**src/rtl/env_pkg.sv**
```systemverilog
// Shared types and helpers for the ramping envelope generator.
package env_pkg;

   typedef enum logic [1:0] {IDLE, CALC, RAMP, SUSTAIN} env_state_t;

   localparam logic DIR_UP   = 1'b0;
   localparam logic DIR_DOWN = 1'b1;

   function automatic int unsigned acc_w(input int unsigned level_w, input int unsigned frac_w);
      return level_w + frac_w;
   endfunction

endpackage

```
**src/rtl/env_div.sv**
```systemverilog
// Sequential restoring unsigned divider, one quotient bit per clock.
module env_div #(
   parameter int unsigned NUM_W = 16,
   parameter int unsigned DEN_W = 9
) (
   input  logic             clk,
   input  logic             rst,
   input  logic             start,
   input  logic             abort,
   input  logic [NUM_W-1:0] num,
   input  logic [DEN_W-1:0] den,
   output logic             done,
   output logic [NUM_W-1:0] quo
);
   localparam int unsigned CNT_W = $clog2(NUM_W + 1);

   logic [NUM_W-1:0] quo_q;
   logic [DEN_W-1:0] rem_q;
   logic [DEN_W-1:0] den_q;
   logic [CNT_W-1:0] cnt_q;
   logic             run_q;
   logic             done_q;
   logic [DEN_W:0]   rem_sh;
   logic [DEN_W:0]   trial;

   // rem_sh < 2*den, so the top bit of the trial difference is a valid borrow
   always_comb begin
      rem_sh = {rem_q, quo_q[NUM_W-1]};
      trial  = rem_sh - {1'b0, den_q};
   end

   always_ff @(posedge clk or negedge rst) begin
      if (!rst) begin
         quo_q  <= '0;
         rem_q  <= '0;
         den_q  <= '0;
         cnt_q  <= '0;
         run_q  <= 1'b0;
         done_q <= 1'b0;
      end else begin
         done_q <= 1'b0;
         if (abort) begin
            run_q <= 1'b0;
         end else if (start) begin
            quo_q <= num;
            rem_q <= '0;
            den_q <= den;
            cnt_q <= CNT_W'(NUM_W);
            run_q <= 1'b1;
         end else if (run_q) begin
            quo_q <= {quo_q[NUM_W-2:0], ~trial[DEN_W]};
            rem_q <= trial[DEN_W] ? rem_sh[DEN_W-1:0] : trial[DEN_W-1:0];
            cnt_q <= cnt_q - CNT_W'(1);
            if (cnt_q == CNT_W'(1)) begin
               run_q  <= 1'b0;
               done_q <= 1'b1;
            end
         end
      end
   end

   assign done = done_q;
   assign quo  = quo_q;

endmodule

```
**src/rtl/env_ramp.sv**
```systemverilog
// Multi-stage linear-ramp envelope generator with sustain, loop and
// click-free retrigger from the current level.
module env_ramp
   import env_pkg::*;
#(
   parameter int unsigned STAGES  = 4,
   parameter int unsigned LEVEL_W = 8,
   parameter int unsigned TIME_W  = 8,
   parameter int unsigned TSCALE  = 1,
   parameter int unsigned FRAC_W  = 8,
   parameter int unsigned OUT_W   = 16
) (
   input  logic                        clk,
   input  logic                        rst,
   input  logic                        ena,
   input  logic                        trigger,
   input  logic                        gate,
   input  logic                        loop,
   input  logic [$clog2(STAGES)-1:0]   sust_stage,
   input  logic [STAGES*LEVEL_W-1:0]   levels,
   input  logic [STAGES*TIME_W-1:0]    times,
   output logic [OUT_W-1:0]            env_out,
   output logic [$clog2(STAGES)-1:0]   stage,
   output logic                        busy,
   output logic                        eoc
);
   localparam int unsigned ACC_W = acc_w(LEVEL_W, FRAC_W);
   localparam int unsigned DEN_W = TIME_W + $clog2(TSCALE) + 1;
   localparam int unsigned SW    = $clog2(STAGES);
   localparam logic [SW-1:0] LAST = SW'(STAGES - 1);

   env_state_t       state_q, end_state;
   logic [SW-1:0]    stage_q, end_stage;
   logic             end_eoc;
   logic [ACC_W-1:0] acc_q, target_q, step_q, tgt_w, diff_w, div_quo;
   logic [DEN_W-1:0] dur_q, cnt_q, dur_w;
   logic             dir_q, dir_w, setup_q, trig_q, trig_edge, eoc_q;
   logic             div_start, div_done;

   always_comb begin
      trig_edge = trigger & ~trig_q;
      tgt_w     = ACC_W'(levels[stage_q*LEVEL_W +: LEVEL_W]) << FRAC_W;
      dur_w     = DEN_W'(times[stage_q*TIME_W +: TIME_W]) * DEN_W'(TSCALE);
      dir_w     = (tgt_w >= acc_q) ? DIR_UP : DIR_DOWN;
      diff_w    = (dir_w == DIR_UP) ? tgt_w - acc_q : acc_q - tgt_w;
      div_start = (state_q == CALC) && setup_q && (dur_w != '0) && !trig_edge;
      // Stage-end decision, shared by zero-length CALC and the final RAMP tick
      end_state = CALC;
      end_stage = stage_q;
      end_eoc   = 1'b0;
      if ((stage_q == sust_stage) && gate) begin
         end_state = SUSTAIN;
      end else if (stage_q != LAST) begin
         end_stage = stage_q + SW'(1);
      end else if (loop && gate) begin
         end_stage = '0;
         end_eoc   = 1'b1;
      end else begin
         end_state = IDLE;
         end_eoc   = 1'b1;
      end
   end

   env_div #(
      .NUM_W (ACC_W),
      .DEN_W (DEN_W)
   ) u_div (
      .clk   (clk),
      .rst   (rst),
      .start (div_start),
      .abort (trig_edge),
      .num   (diff_w),
      .den   (dur_w),
      .done  (div_done),
      .quo   (div_quo)
   );

   always_ff @(posedge clk or negedge rst) begin
      if (!rst) begin
         state_q  <= IDLE;
         stage_q  <= '0;
         acc_q    <= '0;
         target_q <= '0;
         step_q   <= '0;
         dur_q    <= '0;
         cnt_q    <= '0;
         dir_q    <= DIR_UP;
         setup_q  <= 1'b0;
         trig_q   <= 1'b0;
         eoc_q    <= 1'b0;
      end else begin
         trig_q <= trigger;
         eoc_q  <= 1'b0;
         if (trig_edge) begin
            state_q <= CALC;
            stage_q <= '0;
            setup_q <= 1'b1;
         end else begin
            case (state_q)
               CALC: begin
                  if (setup_q) begin
                     target_q <= tgt_w;
                     dur_q    <= dur_w;
                     dir_q    <= dir_w;
                     setup_q  <= 1'b0;
                     if (dur_w == '0) begin
                        acc_q   <= tgt_w;
                        state_q <= end_state;
                        stage_q <= end_stage;
                        eoc_q   <= end_eoc;
                        setup_q <= 1'b1;
                     end
                  end else if (div_done) begin
                     step_q  <= div_quo;
                     cnt_q   <= dur_q;
                     state_q <= RAMP;
                  end
               end
               RAMP: begin
                  if (ena) begin
                     if (cnt_q == DEN_W'(1)) begin
                        acc_q   <= target_q;
                        state_q <= end_state;
                        stage_q <= end_stage;
                        eoc_q   <= end_eoc;
                        setup_q <= 1'b1;
                     end else begin
                        acc_q <= (dir_q == DIR_UP) ? acc_q + step_q : acc_q - step_q;
                        cnt_q <= cnt_q - DEN_W'(1);
                     end
                  end
               end
               SUSTAIN: begin
                  if (!gate) begin
                     if (stage_q == LAST) begin
                        state_q <= IDLE;
                        eoc_q   <= 1'b1;
                     end else begin
                        state_q <= CALC;
                        stage_q <= stage_q + SW'(1);
                        setup_q <= 1'b1;
                     end
                  end
               end
               default: ;
            endcase
         end
      end
   end

   assign env_out = acc_q[ACC_W-1 -: OUT_W];
   assign stage   = stage_q;
   assign busy    = (state_q != IDLE);
   assign eoc     = eoc_q;

endmodule

```
**config.mk**
```make
export PLATFORM = ihp-sg13g2
export DESIGN_NAME = env_ramp
export DESIGN_NICKNAME = d
export VERILOG_FILES = /design/src/rtl/env_pkg.sv /design/src/rtl/env_div.sv /design/src/rtl/env_ramp.sv
export SDC_FILE = /design/constraint.sdc
export NUM_CORES = 1
export LEC_CHECK = 0
export BUFFER_PORTS_ARGS = -buffer_cell sg13g2_buf_2
export CAP_MARGIN = 20
export CORE_MARGIN = 25
export CORE_UTILIZATION = 60
export DETAILED_ROUTE_END_ITERATION = 7
export GPL_TIMING_DRIVEN = 0
export PLACE_DENSITY_LB_ADDON = 0.3
export SYNTH_ARGS = -nofsm -noshare
export SYNTH_HDL_FRONTEND = slang
export SYNTH_HIERARCHICAL = 1
export SYNTH_SLANG_ARGS = --single-unit
```
**constraint.sdc**
```tcl
create_clock -name clk -period 3.5 [get_ports clk]
set_clock_uncertainty 0.05 [all_clocks]
set_input_delay 0.7 -clock clk [delete_from_list [all_inputs] [get_ports clk]]
set_output_delay 0.7 -clock clk [all_outputs]
set_load 0.02 [all_outputs]
```
**ihp-sg13g2_excerpts/config.mk**
```make
# From ihp-sg13g2/config.mk (excerpt)
# The design's config.mk overrides what is set with ?=.
export DONT_USE_CELLS += \
sg13g2_lgcp_1 \
sg13g2_sighold \
sg13g2_slgcp_1 \
sg13g2_dfrbp_2
export MIN_ROUTING_LAYER    ?= Metal2
export MAX_ROUTING_LAYER    ?= Metal5
```
**ihp-sg13g2_excerpts/tech.lef**
```lef
# From ihp-sg13g2/lef/sg13g2_tech.lef (excerpt)
LAYER Metal2
  TYPE ROUTING ;
  DIRECTION VERTICAL ;
  PITCH 0.48 ;
  WIDTH 0.20 ;
END Metal2
LAYER Metal3
  TYPE ROUTING ;
  DIRECTION HORIZONTAL ;
  PITCH 0.42 ;
  WIDTH 0.20 ;
END Metal3
LAYER Metal4
  TYPE ROUTING ;
  DIRECTION VERTICAL ;
  PITCH 0.48 ;
  WIDTH 0.20 ;
END Metal4
LAYER Metal5
  TYPE ROUTING ;
  DIRECTION HORIZONTAL ;
  PITCH 0.42 ;
  WIDTH 0.20 ;
END Metal5
# From ihp-sg13g2/lef/sg13g2_stdcell.lef (excerpt)
SITE CoreSite
  CLASS CORE ;
  SIZE 0.48 BY 3.78 ;
END CoreSite
```
**ihp-sg13g2_excerpts/setRC.tcl**
```tcl
# From ihp-sg13g2/setRC.tcl (excerpt)
# Resistance in kohm and capacitance in pF, per um of wire. Final timing uses extracted values instead.
set_layer_rc -layer Metal2 -resistance 2.53519E-03 -capacitance 1.69121E-04
set_layer_rc -layer Metal3 -resistance 1.54329E-03 -capacitance 1.82832E-04
set_layer_rc -layer Metal4 -resistance 6.31424E-04 -capacitance 1.66454E-04
set_layer_rc -layer Metal5 -resistance 6.84051E-04 -capacitance 8.57431E-05
set_wire_rc -signal -resistance 2.07259E-03 -capacitance 1.73072E-04
set_wire_rc -clock -resistance 2.48603E-03 -capacitance 1.44812E-04
```
**ihp-sg13g2_excerpts/cells.lib**
```liberty
/* An excerpt, not the whole library; the values are those that the flow read. It holds, for a
   selection of cell families, the type with the most instances after synthesis of the first run.
   Some cells of the worst setup path after layout of the first run are included. Some of that
   path's arcs have their delay table, with only the index points near the path's slews and loads.
   Of an arc's conditions, only those that set its delay on the path are kept. Further tables are
   examples, with their first few index points only. Everything else is left out. */
/* ihp-sg13g2/lib/sg13g2_stdcell_typ_1p20V_25C.lib */
library (sg13g2_stdcell_typ_1p20V_25C) {
  delay_model : table_lookup;
  capacitive_load_unit (1,pf);
  leakage_power_unit : "1pW";
  time_unit : "1ns";
  voltage_unit : "1V";
  nom_temperature : 25;
  nom_voltage : 1.2;
  operating_conditions (sg13g2_stdcell_typ_1p20V_25C) {
    process : 1;
    temperature : 25;
    voltage : 1.2;
  }
  lu_table_template (TIMING_DELAY_7x7ds1) {
    variable_1 : input_net_transition;
    variable_2 : total_output_net_capacitance;
  }
  power_lut_template (passive_POWER_7x1ds1) {
    variable_1 : input_transition_time;
  }
  cell (sg13g2_a21oi_1) {
    area : 9.072;
    pin (Y) {
      direction : "output";
      function : "!((A1*A2)+B1)";
      timing () {
        related_pin : "A2";
        timing_sense : negative_unate;
        timing_type : combinational;
        cell_fall (TIMING_DELAY_7x7ds1) {
          index_1 ("0.0186, 0.0966, 0.174, 0.3294");
          index_2 ("0.001, 0.0234, 0.039");
          values ( \
            "0.0437264, 0.138243, 0.202253", \
            "0.0725252, 0.175583, 0.240124", \
            "0.0914559, 0.207923, 0.275062", \
            "0.117786, 0.261257, 0.336195" \
          );
        }
      }
    }
    pin (A1) {
      direction : "input";
      capacitance : 0.00301392;
      rise_capacitance : 0.00298592;
      fall_capacitance : 0.00304192;
    }
    pin (A2) {
      direction : "input";
      capacitance : 0.00304949;
      rise_capacitance : 0.00309582;
      fall_capacitance : 0.00300316;
    }
    pin (B1) {
      direction : "input";
      capacitance : 0.00287829;
      rise_capacitance : 0.0029488;
      fall_capacitance : 0.00280779;
    }
  }
  cell (sg13g2_and4_1) {
    area : 14.5152;
    pin (X) {
      direction : "output";
      function : "(A*B*C*D)";
      timing () {
        related_pin : "B";
        timing_sense : positive_unate;
        timing_type : combinational;
        cell_rise (TIMING_DELAY_7x7ds1) {
          index_1 ("0.0186, 0.0966, 0.174");
          index_2 ("0.001, 0.0234");
          values ( \
            "0.127583, 0.210797", \
            "0.157046, 0.240545", \
            "0.18056, 0.26552" \
          );
        }
      }
    }
    pin (A) {
      direction : "input";
      capacitance : 0.00236977;
      rise_capacitance : 0.0023564;
      fall_capacitance : 0.00238314;
    }
    pin (B) {
      direction : "input";
      capacitance : 0.00249579;
      rise_capacitance : 0.00253026;
      fall_capacitance : 0.00246131;
    }
    pin (C) {
      direction : "input";
      capacitance : 0.00249119;
      rise_capacitance : 0.00253497;
      fall_capacitance : 0.00244741;
    }
    pin (D) {
      direction : "input";
      capacitance : 0.00249915;
      rise_capacitance : 0.00255237;
      fall_capacitance : 0.00244592;
    }
  }
  cell (sg13g2_buf_4) {
    area : 14.5152;
    pin (X) {
      direction : "output";
      function : "A";
      timing () {
        related_pin : "A";
        timing_sense : positive_unate;
        timing_type : combinational;
        cell_rise (TIMING_DELAY_7x7ds1) {
          index_1 ("0.0186, 0.0966");
          index_2 ("0.001, 0.0936");
          values ( \
            "0.0708627, 0.146472", \
            "0.112562, 0.189354" \
          );
        }
      }
    }
    pin (A) {
      direction : "input";
      capacitance : 0.00370215;
      rise_capacitance : 0.0038592;
      fall_capacitance : 0.00354511;
    }
  }
  cell (sg13g2_dfrbpq_1) {
    area : 48.9888;
    cell_leakage_power : 510.516;
    pin (Q) {
      direction : "output";
      function : "IQ";
      timing () {
        related_pin : "CLK";
        timing_sense : non_unate;
        timing_type : rising_edge;
        cell_rise (TIMING_DELAY_7x7ds1) {
          index_1 ("0.0186, 0.0966");
          index_2 ("0.001, 0.0234");
          values ( \
            "0.156312, 0.221556", \
            "0.193883, 0.259702" \
          );
        }
      }
    }
    pin (CLK) {
      direction : "input";
      capacitance : 0.00276968;
      rise_capacitance : 0.00296935;
      fall_capacitance : 0.00253673;
      internal_power () {
        rise_power (passive_POWER_7x1ds1) {
          index_1 ("0.0186, 0.0966");
          values ( \
            "0.0110468, 0.0106605" \
          );
        }
      }
    }
    pin (D) {
      direction : "input";
      capacitance : 0.00141962;
      rise_capacitance : 0.00140953;
      fall_capacitance : 0.00142972;
    }
    pin (RESET_B) {
      direction : "input";
      capacitance : 0.00508666;
      rise_capacitance : 0.00509659;
      fall_capacitance : 0.00507838;
    }
    ff (IQ,IQN) {
      clear : "RESET_B'";
      clocked_on : "CLK";
      next_state : "D";
    }
  }
  cell (sg13g2_mux4_1) {
    area : 38.1024;
    pin (X) {
      direction : "output";
      function : "(A0*(!S0*!S1))+(A1*(S0*!S1))+(A2*(!S0*S1))+(A3*(S0*S1))";
      timing () {
        related_pin : "S0";
        timing_sense : positive_unate;
        timing_type : combinational;
        when : "(!A2 * A3 * S1)";
        cell_rise (TIMING_DELAY_7x7ds1) {
          index_1 ("0.3294, 0.6408");
          index_2 ("0.0234, 0.039, 0.0648");
          values ( \
            "0.317411, 0.362997, 0.435976", \
            "0.388551, 0.435374, 0.508506" \
          );
        }
      }
    }
    pin (A0) {
      direction : "input";
      capacitance : 0.0027824;
      rise_capacitance : 0.00282588;
      fall_capacitance : 0.00273892;
    }
    pin (A1) {
      direction : "input";
      capacitance : 0.00275974;
      rise_capacitance : 0.00280055;
      fall_capacitance : 0.00271894;
    }
    pin (A2) {
      direction : "input";
      capacitance : 0.00278105;
      rise_capacitance : 0.0028228;
      fall_capacitance : 0.0027393;
    }
    pin (A3) {
      direction : "input";
      capacitance : 0.00284281;
      rise_capacitance : 0.00288339;
      fall_capacitance : 0.00280222;
    }
    pin (S0) {
      direction : "input";
      capacitance : 0.00824878;
      rise_capacitance : 0.00983066;
      fall_capacitance : 0.0066669;
    }
    pin (S1) {
      direction : "input";
      capacitance : 0.00501805;
      rise_capacitance : 0.0050733;
      fall_capacitance : 0.0049628;
    }
  }
  cell (sg13g2_nand2_1) {
    area : 7.2576;
    cell_leakage_power : 81.2456;
    pin (Y) {
      direction : "output";
      function : "!(A*B)";
      timing () {
        related_pin : "B";
        timing_sense : negative_unate;
        timing_type : combinational;
        cell_fall (TIMING_DELAY_7x7ds1) {
          index_1 ("0.0186, 0.0966");
          index_2 ("0.001, 0.0234");
          values ( \
            "0.0350609, 0.128175", \
            "0.0596944, 0.16506" \
          );
        }
      }
    }
    pin (A) {
      direction : "input";
      capacitance : 0.00288593;
      rise_capacitance : 0.00292764;
      fall_capacitance : 0.00284422;
    }
    pin (B) {
      direction : "input";
      capacitance : 0.00297812;
      rise_capacitance : 0.00309603;
      fall_capacitance : 0.0028602;
    }
  }
  cell (sg13g2_o21ai_1) {
    area : 9.072;
    cell_leakage_power : 126.64;
    pin (Y) {
      direction : "output";
      function : "!((A1+A2)*B1)";
      timing () {
        related_pin : "A2";
        timing_sense : negative_unate;
        timing_type : combinational;
        cell_rise (TIMING_DELAY_7x7ds1) {
          index_1 ("0.0186, 0.0966");
          index_2 ("0.001, 0.0234");
          values ( \
            "0.0584838, 0.216364", \
            "0.0878974, 0.251992" \
          );
        }
      }
    }
    pin (A1) {
      direction : "input";
      capacitance : 0.00337155;
      rise_capacitance : 0.00346418;
      fall_capacitance : 0.00327892;
    }
    pin (A2) {
      direction : "input";
      capacitance : 0.0033406;
      rise_capacitance : 0.00352754;
      fall_capacitance : 0.00315366;
    }
    pin (B1) {
      direction : "input";
      capacitance : 0.00320963;
      rise_capacitance : 0.00329962;
      fall_capacitance : 0.00311964;
    }
  }
}
```
* Use of the excerpt's cells after synthesis of the first run
** Instances and area
- o21ai_1 :: number 112, area of all instances 1016.1 um2
- nand2_1 :: number 107, area of all instances 776.6 um2
- dfrbpq_1 :: number 106, area of all instances 5192.8 um2
- a21oi_1 :: number 55, area of all instances 499.0 um2
- mux4_1 :: number 16, area of all instances 609.6 um2
- buf_4 :: number 14, area of all instances 203.2 um2
- and4_1 :: number 3, area of all instances 43.5 um2
- types not in the excerpt (34) :: number 541, area of all instances 5914.3 um2
- total :: number 954, area of all instances 14255.1 um2

* Slew, load and delay along the final worst setup path of the first run
Loads are pin plus wire capacitance. Wire resistance can move a delay away from a plain table lookup.
** Launch
- Path type :: register -> register
- Launch clock arrival :: 0.2964 ns
** Arcs
- dfrbpq_1 :: timing arc CLK -> Q, edge in and out rise -> rise, wire delay to the input 0.0000 ns, slew at the input 0.0289 ns, load capacitance 0.0088 pF, arc delay 0.1838 ns, output arrival 0.4802 ns
- buf_4 :: timing arc A -> X, edge in and out rise -> rise, wire delay to the input 0.0000 ns, slew at the input 0.0453 ns, load capacitance 0.0426 pF, arc delay 0.1189 ns, output arrival 0.5992 ns
- buf_4 :: timing arc A -> X, edge in and out rise -> rise, wire delay to the input 0.0002 ns, slew at the input 0.0577 ns, load capacitance 0.0357 pF, arc delay 0.1199 ns, output arrival 0.7193 ns
- buf_1 :: timing arc A -> X, edge in and out rise -> rise, wire delay to the input 0.0001 ns, slew at the input 0.0516 ns, load capacitance 0.0952 pF, arc delay 0.3282 ns, output arrival 1.0476 ns
- mux4_1 :: timing arc S0 -> X, edge in and out rise -> rise, wire delay to the input 0.0004 ns, slew at the input 0.3895 ns, load capacitance 0.0270 pF, arc delay 0.3415 ns, output arrival 1.3895 ns
- and2_1 :: timing arc B -> X, edge in and out rise -> rise, wire delay to the input 0.0007 ns, slew at the input 0.1283 ns, load capacitance 0.0026 pF, arc delay 0.1154 ns, output arrival 1.5057 ns
- buf_1 :: timing arc A -> X, edge in and out rise -> rise, wire delay to the input 0.0000 ns, slew at the input 0.0271 ns, load capacitance 0.0204 pF, arc delay 0.1101 ns, output arrival 1.6157 ns
- nor2_1 :: timing arc A -> Y, edge in and out rise -> fall, wire delay to the input 0.0002 ns, slew at the input 0.0903 ns, load capacitance 0.0035 pF, arc delay 0.0572 ns, output arrival 1.6732 ns
- nand4_1 :: timing arc D -> Y, edge in and out fall -> rise, wire delay to the input 0.0000 ns, slew at the input 0.0420 ns, load capacitance 0.0087 pF, arc delay 0.0678 ns, output arrival 1.7410 ns
- and4_1 :: timing arc B -> X, edge in and out rise -> rise, wire delay to the input 0.0001 ns, slew at the input 0.0825 ns, load capacitance 0.0181 pF, arc delay 0.2150 ns, output arrival 1.9562 ns
- nand2_1 :: timing arc B -> Y, edge in and out rise -> fall, wire delay to the input 0.0004 ns, slew at the input 0.0962 ns, load capacitance 0.0036 pF, arc delay 0.0720 ns, output arrival 2.0285 ns
- a21o_1 :: timing arc A2 -> X, edge in and out fall -> fall, wire delay to the input 0.0000 ns, slew at the input 0.0582 ns, load capacitance 0.0152 pF, arc delay 0.1574 ns, output arrival 2.1859 ns
- o21ai_1 :: timing arc A1 -> Y, edge in and out fall -> rise, wire delay to the input 0.0002 ns, slew at the input 0.0628 ns, load capacitance 0.0059 pF, arc delay 0.1174 ns, output arrival 2.3036 ns
- buf_4 :: timing arc A -> X, edge in and out rise -> rise, wire delay to the input 0.0001 ns, slew at the input 0.0945 ns, load capacitance 0.0397 pF, arc delay 0.1432 ns, output arrival 2.4468 ns
- buf_4 :: timing arc A -> X, edge in and out rise -> rise, wire delay to the input 0.0004 ns, slew at the input 0.0563 ns, load capacitance 0.0228 pF, arc delay 0.1088 ns, output arrival 2.5561 ns
- buf_1 :: timing arc A -> X, edge in and out rise -> rise, wire delay to the input 0.0001 ns, slew at the input 0.0398 ns, load capacitance 0.0452 pF, arc delay 0.1846 ns, output arrival 2.7409 ns
- mux2_1 :: timing arc S -> X, edge in and out rise -> fall, wire delay to the input 0.0001 ns, slew at the input 0.1890 ns, load capacitance 0.0071 pF, arc delay 0.2140 ns, output arrival 2.9551 ns
- xnor2_1 :: timing arc B -> Y, edge in and out fall -> rise, wire delay to the input 0.0001 ns, slew at the input 0.0459 ns, load capacitance 0.0134 pF, arc delay 0.1323 ns, output arrival 3.0875 ns
- a21oi_1 :: timing arc A2 -> Y, edge in and out rise -> fall, wire delay to the input 0.0003 ns, slew at the input 0.1376 ns, load capacitance 0.0060 pF, arc delay 0.1073 ns, output arrival 3.1951 ns
- o21ai_1 :: timing arc A2 -> Y, edge in and out fall -> rise, wire delay to the input 0.0001 ns, slew at the input 0.0756 ns, load capacitance 0.0030 pF, arc delay 0.0946 ns, output arrival 3.2898 ns
** End of the path
- Arrival :: 3.2898 ns
- Data required time :: 3.6156 ns
- Path slack :: 0.3258 ns

==> flow_metrics.tcl, run 1 <==
set metrics [dict create \
    drv_cap 0 \
    seqPwrFrac_pct 36.4 \
    powerDensity_nw_per_um2 409 \
    cp-end-kind "flip-flop" \
    finalCritPeriodShare_pct 90.7 \
    grt_pass1_vias 7407 \
    mostFrequentLayoutCells "112 x o21ai_1, 109 x buf_1, 107 x nand2_1" \
    routed_wl_um 32500 \
    clk_path_buf_depth 2 \
    fp.dieW_um 204 \
    leakagePower_uw 0.529 \
    initial_core_util_pct 61.4 \
    grt_overflow_total 0 \
    hold_viol_final 0 \
    pwr-share-clk_pct 15.7 \
    power_uw 6700 \
    finalCriticalPeriod_ns 3.17 \
    irDropWorstVdd_v 0.0110 \
    ys_seq_area_share_pct 36.4 \
    first_pass_iters 5 \
    fin_nets 1205 \
    cp.required_ns 3.62 \
    first_iter_violations 706 \
    grt_pass1_wl_um 50700 \
    switchingPower_uw 2330 \
    cts_resized 0 \
    cp_slowest_stage_delay_ns 0.34 \
    cp_common_cell "buf_4" \
    synthDistinctLibCells 41 \
    rows 40 \
    synth_cells 954 \
    dp_hpwl_um 26000 \
    drv_fanout 1 \
    mostFrequentLayoutCell "o21ai_1" \
    regArea_um2 5190 \
    path_max_fanout 8 \
    fmax_mhz 315 \
    portBuffers 91 \
    slew_headroom_pct 82.8 \
    cts_setup_buffers 0 \
    final_antenna_net_count 0 \
    grt.total_usage_pct 10.4 \
    min_path_type "reg -> reg" \
    die-area_um2 41700 \
    fp.dieH_um 204 \
    vias 7585 \
    multi_input_area_um2 7960 \
    crit_buf_inv 7 \
    antenna_cells 0 \
    n_fill_cell 1149 \
    setup_viol 0 \
    num_io_pins 92 \
    crit_path_start_kind "flip-flop" \
    area_growth_pct 14.8 \
    wire_per_inst_um 28.6 \
    violations "max-fanout violations" \
    synth_area_um2 14300 \
    nWellTaps 0 \
    clockRootBuffer "buf_8" \
    fin_setup_tns_ns 0 \
    clk_latency_ns 0.30 \
    finalWeightedCongestion 0.588 \
    ys_warn_count 4 \
    worstSetupPathType "reg -> reg" \
    tritoncts "built" \
    crit_arrival_ns 3.29 \
    vias_per_cell 6.67 \
    cts.sinks 106 \
    antenna_found_initial 0 \
    tightestPinTransition_ns 0.432 \
    drc 0 \
    sw_frac_of_total_pct 34.7 \
    core_area_um2 23200 \
    synth-seq-cells 106 \
    synth.avg_cell_area_um2 14.9 \
    cpLargestDelayFamily "buffers and inverters" \
    outcome "finished, violations left" \
    grt_setup_unrepaired "false" \
    cp_slowest_cell "mux4_1" \
    p_comb_share_pct 47.9 \
    synth.net_count 1026 \
    drive_gt1_share_pct 13.6 \
    cts_hold_buf 0 \
    power.internal_uw 4370 \
    cts_buffers 17 \
    grt_max_degree 17 \
    h-tree-depth 4 \
    clkTransAtPathRegs_ns 0.03 \
    drv_slew 0 \
    cp_cell_sequence "buf_4 -> buf_4 -> buf_1 -> mux4_1 -> and2_1 -> buf_1 -> nor2_1 -> nand4_1 -> and4_1 -> nand2_1 -> a21o_1 -> o21ai_1 -> buf_4 -> buf_4 -> buf_1 -> mux2_1 -> xnor2_1 -> a21oi_1 -> o21ai_1" \
]
[synth_stat cells (all sizes together)]
| library cell | number | share of area (%) |
|---|---|---|
| o21ai | 112 | 7.1 |
| nor2b | 37 | 2.4 |
| and3 | 6 | 0.53 |
| a221oi | 16 | 1.6 |
| or3 | 4 | 0.37 |
| xnor2 | 47 | 4.8 |
| or4 | 10 | 1.0 |
| nand2 | 107 | 5.4 |
| or2 | 9 | 0.60 |
| nand2b | 31 | 2.0 |
| and2 | 25 | 1.6 |
| dfrbpq | 106 | 36 |
| tielo | 1 | 0.051 |
| nor3 | 24 | 1.6 |
| and4 | 4 | 0.42 |
| nand3 | 37 | 2.4 |
| inv | 41 | 1.6 |
| mux4 | 16 | 4.3 |
| xor2 | 12 | 1.2 |
| mux2 | 49 | 6.3 |
| nor2 | 65 | 3.3 |
| a22oi | 17 | 1.3 |
| nand3b | 8 | 0.71 |
| nand4 | 16 | 1.2 |
| a21oi | 55 | 3.5 |
| buf | 73 | 6.1 |
| a21o | 9 | 0.80 |
| nor4 | 17 | 1.4 |
[flip-flops by register name, summed over array words and instances, names as in the netlist, 2 cells and up]
signal and cells:
cnt_q 9, dur_q 8, env_out 16, stage 2
state_q 2, step_q 16, target_q 8, u_div/cnt_q 5
u_div/den_q 9, u_div/quo 16, u_div/rem_q 9
[layer usage]
metal | track usage (%) | up-vias | wire length, um
Metal5 | 0 | - | 21
Metal4 | 0.389 | 2 | 1950
Metal3 | 15.8 | 298 | 13700
Metal2 | 26.7 | 3493 | 16900
Metal1 | - | 3792 | -
[metrics by stage]
step                      cell area [um^2]  util [%]  setup WS [ns]  hold WS, ns  std cells
after CTS                            16400      70.5          0.371        0.242       1137
after floorplan                      14300         -          0.903        0.213        954
after detailed placement             15600      67.1          0.177        0.233       1114
after global routing                 16400      70.5          0.122        0.268       1137
after global placement               15100      64.9          0.516        0.225       1045
final                                16400      70.5          0.326        0.241       1137
[kinds of logic (layout without fill, tap and decap cells)]
group	Yosys count	in the layout	synth area share [%]
simple gates	400	400	24.9
compound gates	209	209	14.4
buf+inv	114	297	7.70
flops	106	106	36.4
mux	65	65	10.5
xor+xnor	59	59	6.01
other cells	1	1	0.0509
[path summary, 6_finish.rpt]
check / startpoint / end / slack [ns] / cells past startpoint
max reg2reg: stage[0]$_DFFE_PN0P_ / u_div/quo[13]$_DFFE_PN0P_ / 0.33 / 19
max in group asynchronous: rst / u_div/quo[6]$_DFFE_PN0P_ / 1.85 / 5
min reg2reg: dur_q[0]$_DFFE_PN0P_ / cnt_q[0]$_DFFE_PN0P_ / 0.24 / 2
min: dur_q[0]$_DFFE_PN0P_ / cnt_q[0]$_DFFE_PN0P_ / 0.24 / 2
min in group asynchronous: rst / u_div/den_q[1]$_DFFE_PN0P_ / 0.68 / 2
max: stage[0]$_DFFE_PN0P_ / u_div/quo[13]$_DFFE_PN0P_ / 0.33 / 19
[area by class of cell]
type / count / area share [%]
buffer: 73 / 5.31
clock buffer: 17 / 4.58
clock inverter: 6 / 0.200
inverter: 41 / 1.40
multi-input combinational: 733 / 48.6
sequential: 106 / 31.7
tie: 1 / 0.0444
timing repair buffer: 160 / 8.11
[power groups by stage]
stage	Clock [uW]	Sequential [uW]	Combinational, uW
after floorplan	0	2430	2340
after global routing	1100	2480	3480
after CTS	1060	2440	3160
after global placement	0	2440	2960
after detailed placement	0	2450	3130
final	1050	2440	3210
[worst register-to-register path, stage delays in order (launching register included)]
cell      delay (ns)
dfrbpq_1        0.18
buf_4           0.12
buf_4           0.12
buf_1           0.33
mux4_1          0.34
and2_1          0.12
buf_1           0.11
nor2_1          0.06
nand4_1         0.07
and4_1          0.22
nand2_1         0.07
a21o_1          0.16
o21ai_1         0.12
buf_4           0.14
buf_4           0.11
buf_1           0.18
mux2_1          0.21
xnor2_1         0.13
a21oi_1         0.11
o21ai_1         0.09
Power figures use the tool's default switching activity.
==> inputs of run 2 (changes only) <==
--- a/config.mk
+++ b/config.mk
@@ -8,7 +8,7 @@
 export BUFFER_PORTS_ARGS = -buffer_cell sg13g2_buf_2
 export CAP_MARGIN = 20
 export CORE_MARGIN = 25
-export CORE_UTILIZATION = 60
+export CORE_UTILIZATION = 55
 export DETAILED_ROUTE_END_ITERATION = 7
 export GPL_TIMING_DRIVEN = 0
 export PLACE_DENSITY_LB_ADDON = 0.3
==> constraint.sdc (replaced) <==
create_clock -name clk -period 2.76 [get_ports clk]
set_clock_uncertainty 0.05 [all_clocks]
set_input_delay 0.552 -clock clk [delete_from_list [all_inputs] [get_ports clk]]
set_output_delay 0.552 -clock clk [all_outputs]
set_load 0.02 [all_outputs]
==> run 2 against run 1 <==
- the flow still finishes with violations (max-fanout violations)
- sequential cell count is the same
- final cell count grew 1.5%
- fmax grew 22%
- clock power grew 29%
- sequential share of layout area shrank 0.52 points
- die area grew 6.8%
- global-route usage shrank 0.68 points
- largest power group unchanged
==> flow_metrics.tcl, run 2 (synthesized netlist as in run 1, its figures left out) <==
set metrics [dict create \
    grt_pass1_vias 7299 \
    first_iter_violations 579 \
    drv_slew 0 \
    switchingPower_uw 3000 \
    cp_common_cell "buf_8" \
    mostFrequentLayoutCells "112 x o21ai_1, 109 x buf_1, 108 x buf_2" \
    cp_slowest_stage_delay_ns 0.25 \
    grt.total_usage_pct 9.73 \
    drv_fanout 1 \
    dp_cells 1114 \
    tritoncts "built" \
    initial_core_util_pct 56.0 \
    cp_cell_sequence "buf_8 -> buf_8 -> mux4_1 -> buf_2 -> a21oi_1 -> or4_1 -> nand4_1 -> and4_1 -> nand2_1 -> a21o_1 -> o21ai_1 -> buf_4 -> buf_4 -> buf_8 -> mux2_1 -> xnor2_1 -> a21oi_2 -> o21ai_1" \
    antenna_cells 0 \
    cp.required_ns 2.88 \
    cp_slowest_cell "or4_1" \
    grt_pass1_wl_um 50100 \
    fin_cells 1154 \
    cts_buffers 17 \
    dp_hpwl_um 25900 \
    powerDensity_nw_per_um2 522 \
    crit_arrival_ns 2.72 \
    grt_overflow_total 0 \
    clkTransAtPathRegs_ns 0.03 \
    vias_per_cell 6.63 \
    final_antenna_net_count 0 \
    finalCritPeriodShare_pct 94.5 \
    leakagePower_uw 0.654 \
    cts_hold_buf 0 \
    hold-worst-slack_ns 0.246 \
    path_max_fanout 8 \
    finalCriticalPeriod_ns 2.61 \
    irDropWorstVdd_v 0.0117 \
    seqPwrFrac_pct 35.7 \
    cts.sinks 106 \
    num_io_pins 92 \
    clk_latency_ns 0.30 \
    worstSetupPathType "reg -> reg" \
    finalWeightedCongestion 0.571 \
    fin_nets 1222 \
    first_pass_iters 5 \
    p_comb_share_pct 48.8 \
    drc 0 \
    fp.dieW_um 211 \
    slew_headroom_pct 81.5 \
    vias 7651 \
    setup_viol 0 \
    nWellTaps 0 \
    tightestPinTransition_ns 0.463 \
    n_fill_cell 1316 \
    min_path_type "reg -> reg" \
    sw_frac_of_total_pct 34.6 \
    violations "max-fanout violations" \
    rows 42 \
    pwr-share-clk_pct 15.5 \
    clockRootBuffer "buf_8" \
    h-tree-depth 4 \
    hold_viol_final 0 \
    fmax_mhz 383 \
    grt_setup_unrepaired "false" \
    antenna_found_initial 0 \
    portBuffers 91 \
    drv_cap 0 \
    drive_gt1_share_pct 15.5 \
    area_growth_pct 16.7 \
    power.internal_uw 5680 \
    die-area_um2 44500 \
    clk_path_buf_depth 2 \
    routed_wl_um 33200 \
    grt_max_degree 17 \
    mostFrequentLayoutCell "o21ai_1" \
    cp-end-kind "flip-flop" \
    wire_per_inst_um 28.7 \
    core_area_um2 25500 \
    outcome "finished, violations left" \
    fp.dieH_um 211 \
    crit_path_start_kind "flip-flop" \
]
==> run 2: what timing repair did <==
| item | 4_1_cts | 5_1_grt |
|---|---|---|
| setup buffers | 5 | 12 |
| gates resized for setup | 16 | 18 |
| endpoints found under the setup margin | 56 | 43 |
| cloned | 0 | 0 |
| pin swaps | 3 | 12 |
==> run 2: cell type report <==
class                           count  area [um^2]  share of cell area, %
Buffer                             73          904                   5.43
Clock inverter                      6         32.7                  0.196
Clock buffer                       17          749                   4.50
Tie cell                            1         7.26                 0.0436
Sequential cell                   106         5190                   31.2
Inverter                           41          229                   1.37
Timing Repair Buffer              177         1530                   9.22
Multi-Input combinational cell    733         7990                   48.0
==> run 2: critical path, delay by kind of cell (launching register included) <==
| family | cells | cell delay [ns] |
|---|---|---|
| flip-flops | 1 | 0.20 |
| multiplexers | 2 | 0.37 |
| AND/OR/NAND/NOR | 4 | 0.57 |
| AO/OA/AOI/OAI | 5 | 0.53 |
| XOR/XNOR | 1 | 0.13 |
| buffers and inverters | 6 | 0.62 |
==> run 2: power by group through the flow <==
stage / Clock [uW] / Sequential, uW / Combinational (uW)
2_1_floorplan: 0 / 3080 / 2970
3_3_place_gp: 0 / 3100 / 3770
3_5_place_dp: 0 / 3110 / 3970
4_1_cts: 1370 / 3090 / 4070
5_1_grt: 1420 / 3150 / 4600
6_report: 1350 / 3100 / 4230
==> run 2: layer usage <==
layer | GRT usage, % | wire [um]
Metal2 | 25.3 | 17200
Metal4 | 0.460 | 2300
Metal3 | 14.4 | 13700
Metal5 | 0 | 28
==> run 2: worst paths after layout <==
path	from	end	slack (ns)	cells past startpoint
worst min-delay path	target_q[11]$_DFFE_PN0P_	target_q[11]$_DFFE_PN0P_	0.25	2
worst max-delay path	stage[1]$_DFFE_PN0P_	u_div/quo[13]$_DFFE_PN0P_	0.15	18
worst max register to register	stage[1]$_DFFE_PN0P_	u_div/quo[13]$_DFFE_PN0P_	0.15	18
max in group asynchronous	rst	target_q[15]$_DFFE_PN0P_	1.47	4
min in group asynchronous	rst	u_div/rem_q[5]$_DFFE_PN0P_	0.54	2
worst min register to register	target_q[11]$_DFFE_PN0P_	target_q[11]$_DFFE_PN0P_	0.25	2
==> run 2: stage by stage <==
step | cell area, um^2 | total power [uW] | utilization (%) | TNS, ns | setup slack, ns
floorplan | 14300 | 6050 | - | 0 | 0.311
global placement | 15100 | 6870 | 59.3 | -0.229 | -0.0863
detailed placement | 15600 | 7080 | 61.2 | -15.67 | -0.495
CTS | 16500 | 8530 | 64.7 | 0 | 0.00534
global route | 16600 | 9170 | 65.4 | 0 | 0.00238
finish | 16600 | 8680 | 65.4 | 0 | 0.151
==> inputs of run 3 (changes only) <==
==> constraint.sdc (replaced) <==
create_clock -name clk -period 2.76 [get_ports clk]
set_clock_uncertainty 0.05 [all_clocks]
set_input_delay 0.138 -clock clk [delete_from_list [all_inputs] [get_ports clk]]
set_output_delay 0.138 -clock clk [all_outputs]
set_load 0.02 [all_outputs]
==> run 3 against run 2 <==
- the run still ends with max-fanout violations unresolved
- sequential power is essentially flat
- worst hold slack worse by 0.21 ns
- final cell count down 0.17%
- critical path depth down 1
- fmax decreased by 3.6%
- critical path type unchanged
- critical endpoint unchanged
- largest cell class unchanged
- highest routed layer unchanged
==> flow_metrics.tcl, run 3 (synthesized netlist as in run 1, its figures left out) <==
set metrics [dict create \
    outcome "finished, violations left" \
    violations "max-fanout violations" \
    cts_buffers 17 \
    finalCritPeriodShare_pct 98.0 \
    initial_core_util_pct 56.0 \
    grt_setup_unrepaired "true" \
    sw_frac_of_total_pct 34.6 \
    tritoncts "built" \
    place_ws_ns -0.495 \
    vias 7679 \
    first_iter_violations 625 \
    finalWeightedCongestion 0.571 \
    routed_wl_um 33100 \
    worstSetupPathType "reg -> reg" \
    mostFrequentLayoutCell "o21ai_1" \
    hold_viol_final 0 \
    cts.sinks 106 \
    antenna_found_initial 0 \
    drv_slew 0 \
    nWellTaps 0 \
    rows 42 \
    placed_area_um2 15600 \
    die-area_um2 44500 \
    powerDensity_nw_per_um2 520 \
    tightestPinTransition_ns 0.435 \
    first_pass_iters 5 \
    dp_hpwl_um 25900 \
    antenna_cells 0 \
    num_io_pins 92 \
    grt_pass1_wl_um 50100 \
    slew_headroom_pct 82.7 \
    setup_slack_ns 0.0540 \
    grt.total_usage_pct 9.74 \
    grt_overflow_total 0 \
    clk_path_buf_depth 2 \
    n_fill_cell 1324 \
    fin_area_um2 16600 \
    drv_cap 0 \
    pwr-share-clk_pct 15.6 \
    dp_cells 1114 \
    finalCriticalPeriod_ns 2.71 \
    wire_per_inst_um 28.7 \
    power.internal_uw 5640 \
    fp.dieH_um 211 \
    fin_nets 1220 \
    irDropWorstVdd_v 0.0117 \
    cp-end-kind "flip-flop" \
    switchingPower_uw 2980 \
    power_uw 8630 \
    setup_viol 0 \
    clockRootBuffer "buf_8" \
    fp.dieW_um 211 \
    grt_pass1_vias 7305 \
    clkTransAtPathRegs_ns 0.03 \
    drc 0 \
    portBuffers 91 \
    drive_gt1_share_pct 15.5 \
    drv_fanout 1 \
    mostFrequentLayoutCells "112 x o21ai_1, 108 x buf_2, 107 x nand2_1" \
    min_path_type "in -> reg" \
    leakagePower_uw 0.654 \
    vias_per_cell 6.67 \
    path_max_fanout 8 \
    final_antenna_net_count 0 \
    utilization_pct 65.2 \
    cp.required_ns 2.88 \
    core_area_um2 25500 \
    p_comb_share_pct 48.5 \
    crit_path_start_kind "flip-flop" \
    fmax_mhz 370 \
    seqPwrFrac_pct 35.9 \
    fin_cells 1152 \
    h-tree-depth 4 \
    grt_max_degree 17 \
    area_growth_pct 16.5 \
    clk_latency_ns 0.30 \
    crit_arrival_ns 2.82 \
]
[run 3: metal layers]
layer | track usage (%) | up-vias | wire length (um)
Metal5 | 0 | - | 26
Metal4 | 0.460 | 6 | 2150
Metal3 | 14.4 | 343 | 13800
Metal2 | 25.4 | 3513 | 17100
Metal1 | - | 3817 | -
[run 3: repair_timing]
action                     in CTS  in global routing
setup buffers                   5                  9
hold buffers                    1                  0
pin swaps                       3                  9
gates resized for setup        16                 15
hold endpoints to repair        1                  0
setup endpoints to repair      56                 42
[run 3: path summary, 6_finish.rpt]
path	start	slack (ns)	end	cells past startpoint
min in group asynchronous	rst	0.12	u_div/rem_q[5]$_DFFE_PN0P_	2
hold reg to reg	u_div/quo[9]$_DFFE_PN0P_	0.24	u_div/quo[9]$_DFFE_PN0P_	2
hold / removal	gate	0.03	eoc$_DFF_PN0_	4
setup / recovery	stage[1]$_DFFE_PN0P_	0.05	u_div/quo[13]$_DFFE_PN0P_	17
max in group asynchronous	rst	1.89	target_q[15]$_DFFE_PN0P_	4
setup reg to reg	stage[1]$_DFFE_PN0P_	0.05	u_div/quo[13]$_DFFE_PN0P_	17
[run 3: metrics by stage]
| stage | setup TNS [ns] | hold WS, ns |
|---|---|---|
| floorplan | 0 | 0.120 |
| global placement | 0 | 0.188 |
| detailed placement | -15.67 | 0.189 |
| CTS | 0 | 0.0193 |
| global route | -0.0696 | 0.0408 |
| finish | 0 | 0.0337 |
[run 3: power groups by stage]
stage          Combinational [uW]  Clock [uW]  Sequential, uW
2_1_floorplan                2970           0            3080
3_3_place_gp                 3770           0            3100
3_5_place_dp                 3970           0            3110
4_1_cts                      4070        1370            3090
5_1_grt                      4550        1420            3140
6_report                     4180        1350            3090
[run 3: critical path: stages (launching register included)]
cell,delay [ns]
dfrbpq_1,0.21
buf_4,0.13
buf_8,0.10
mux4_1,0.23
xnor2_1,0.16
nand4_1,0.21
nand4_1,0.09
and4_1,0.19
nand2_1,0.07
a21o_1,0.14
o21ai_1,0.11
buf_4,0.12
buf_4,0.10
buf_4,0.12
mux2_1,0.18
xnor2_1,0.13
a21oi_1,0.11
o21ai_1,0.11
[run 3: cell type report]
cell class              count  area [um^2]  share of cell area [%]
multi-input cells         733         7990                    48.1
flip-flops and latches    106         5190                    31.3
plain buffers              73          885                    5.33
tie cells                   1         7.26                  0.0437
inverters                  41          229                    1.38
repair buffers            175         1520                    9.16
clock inverters             6         32.7                   0.197
clock buffers              17          749                    4.51
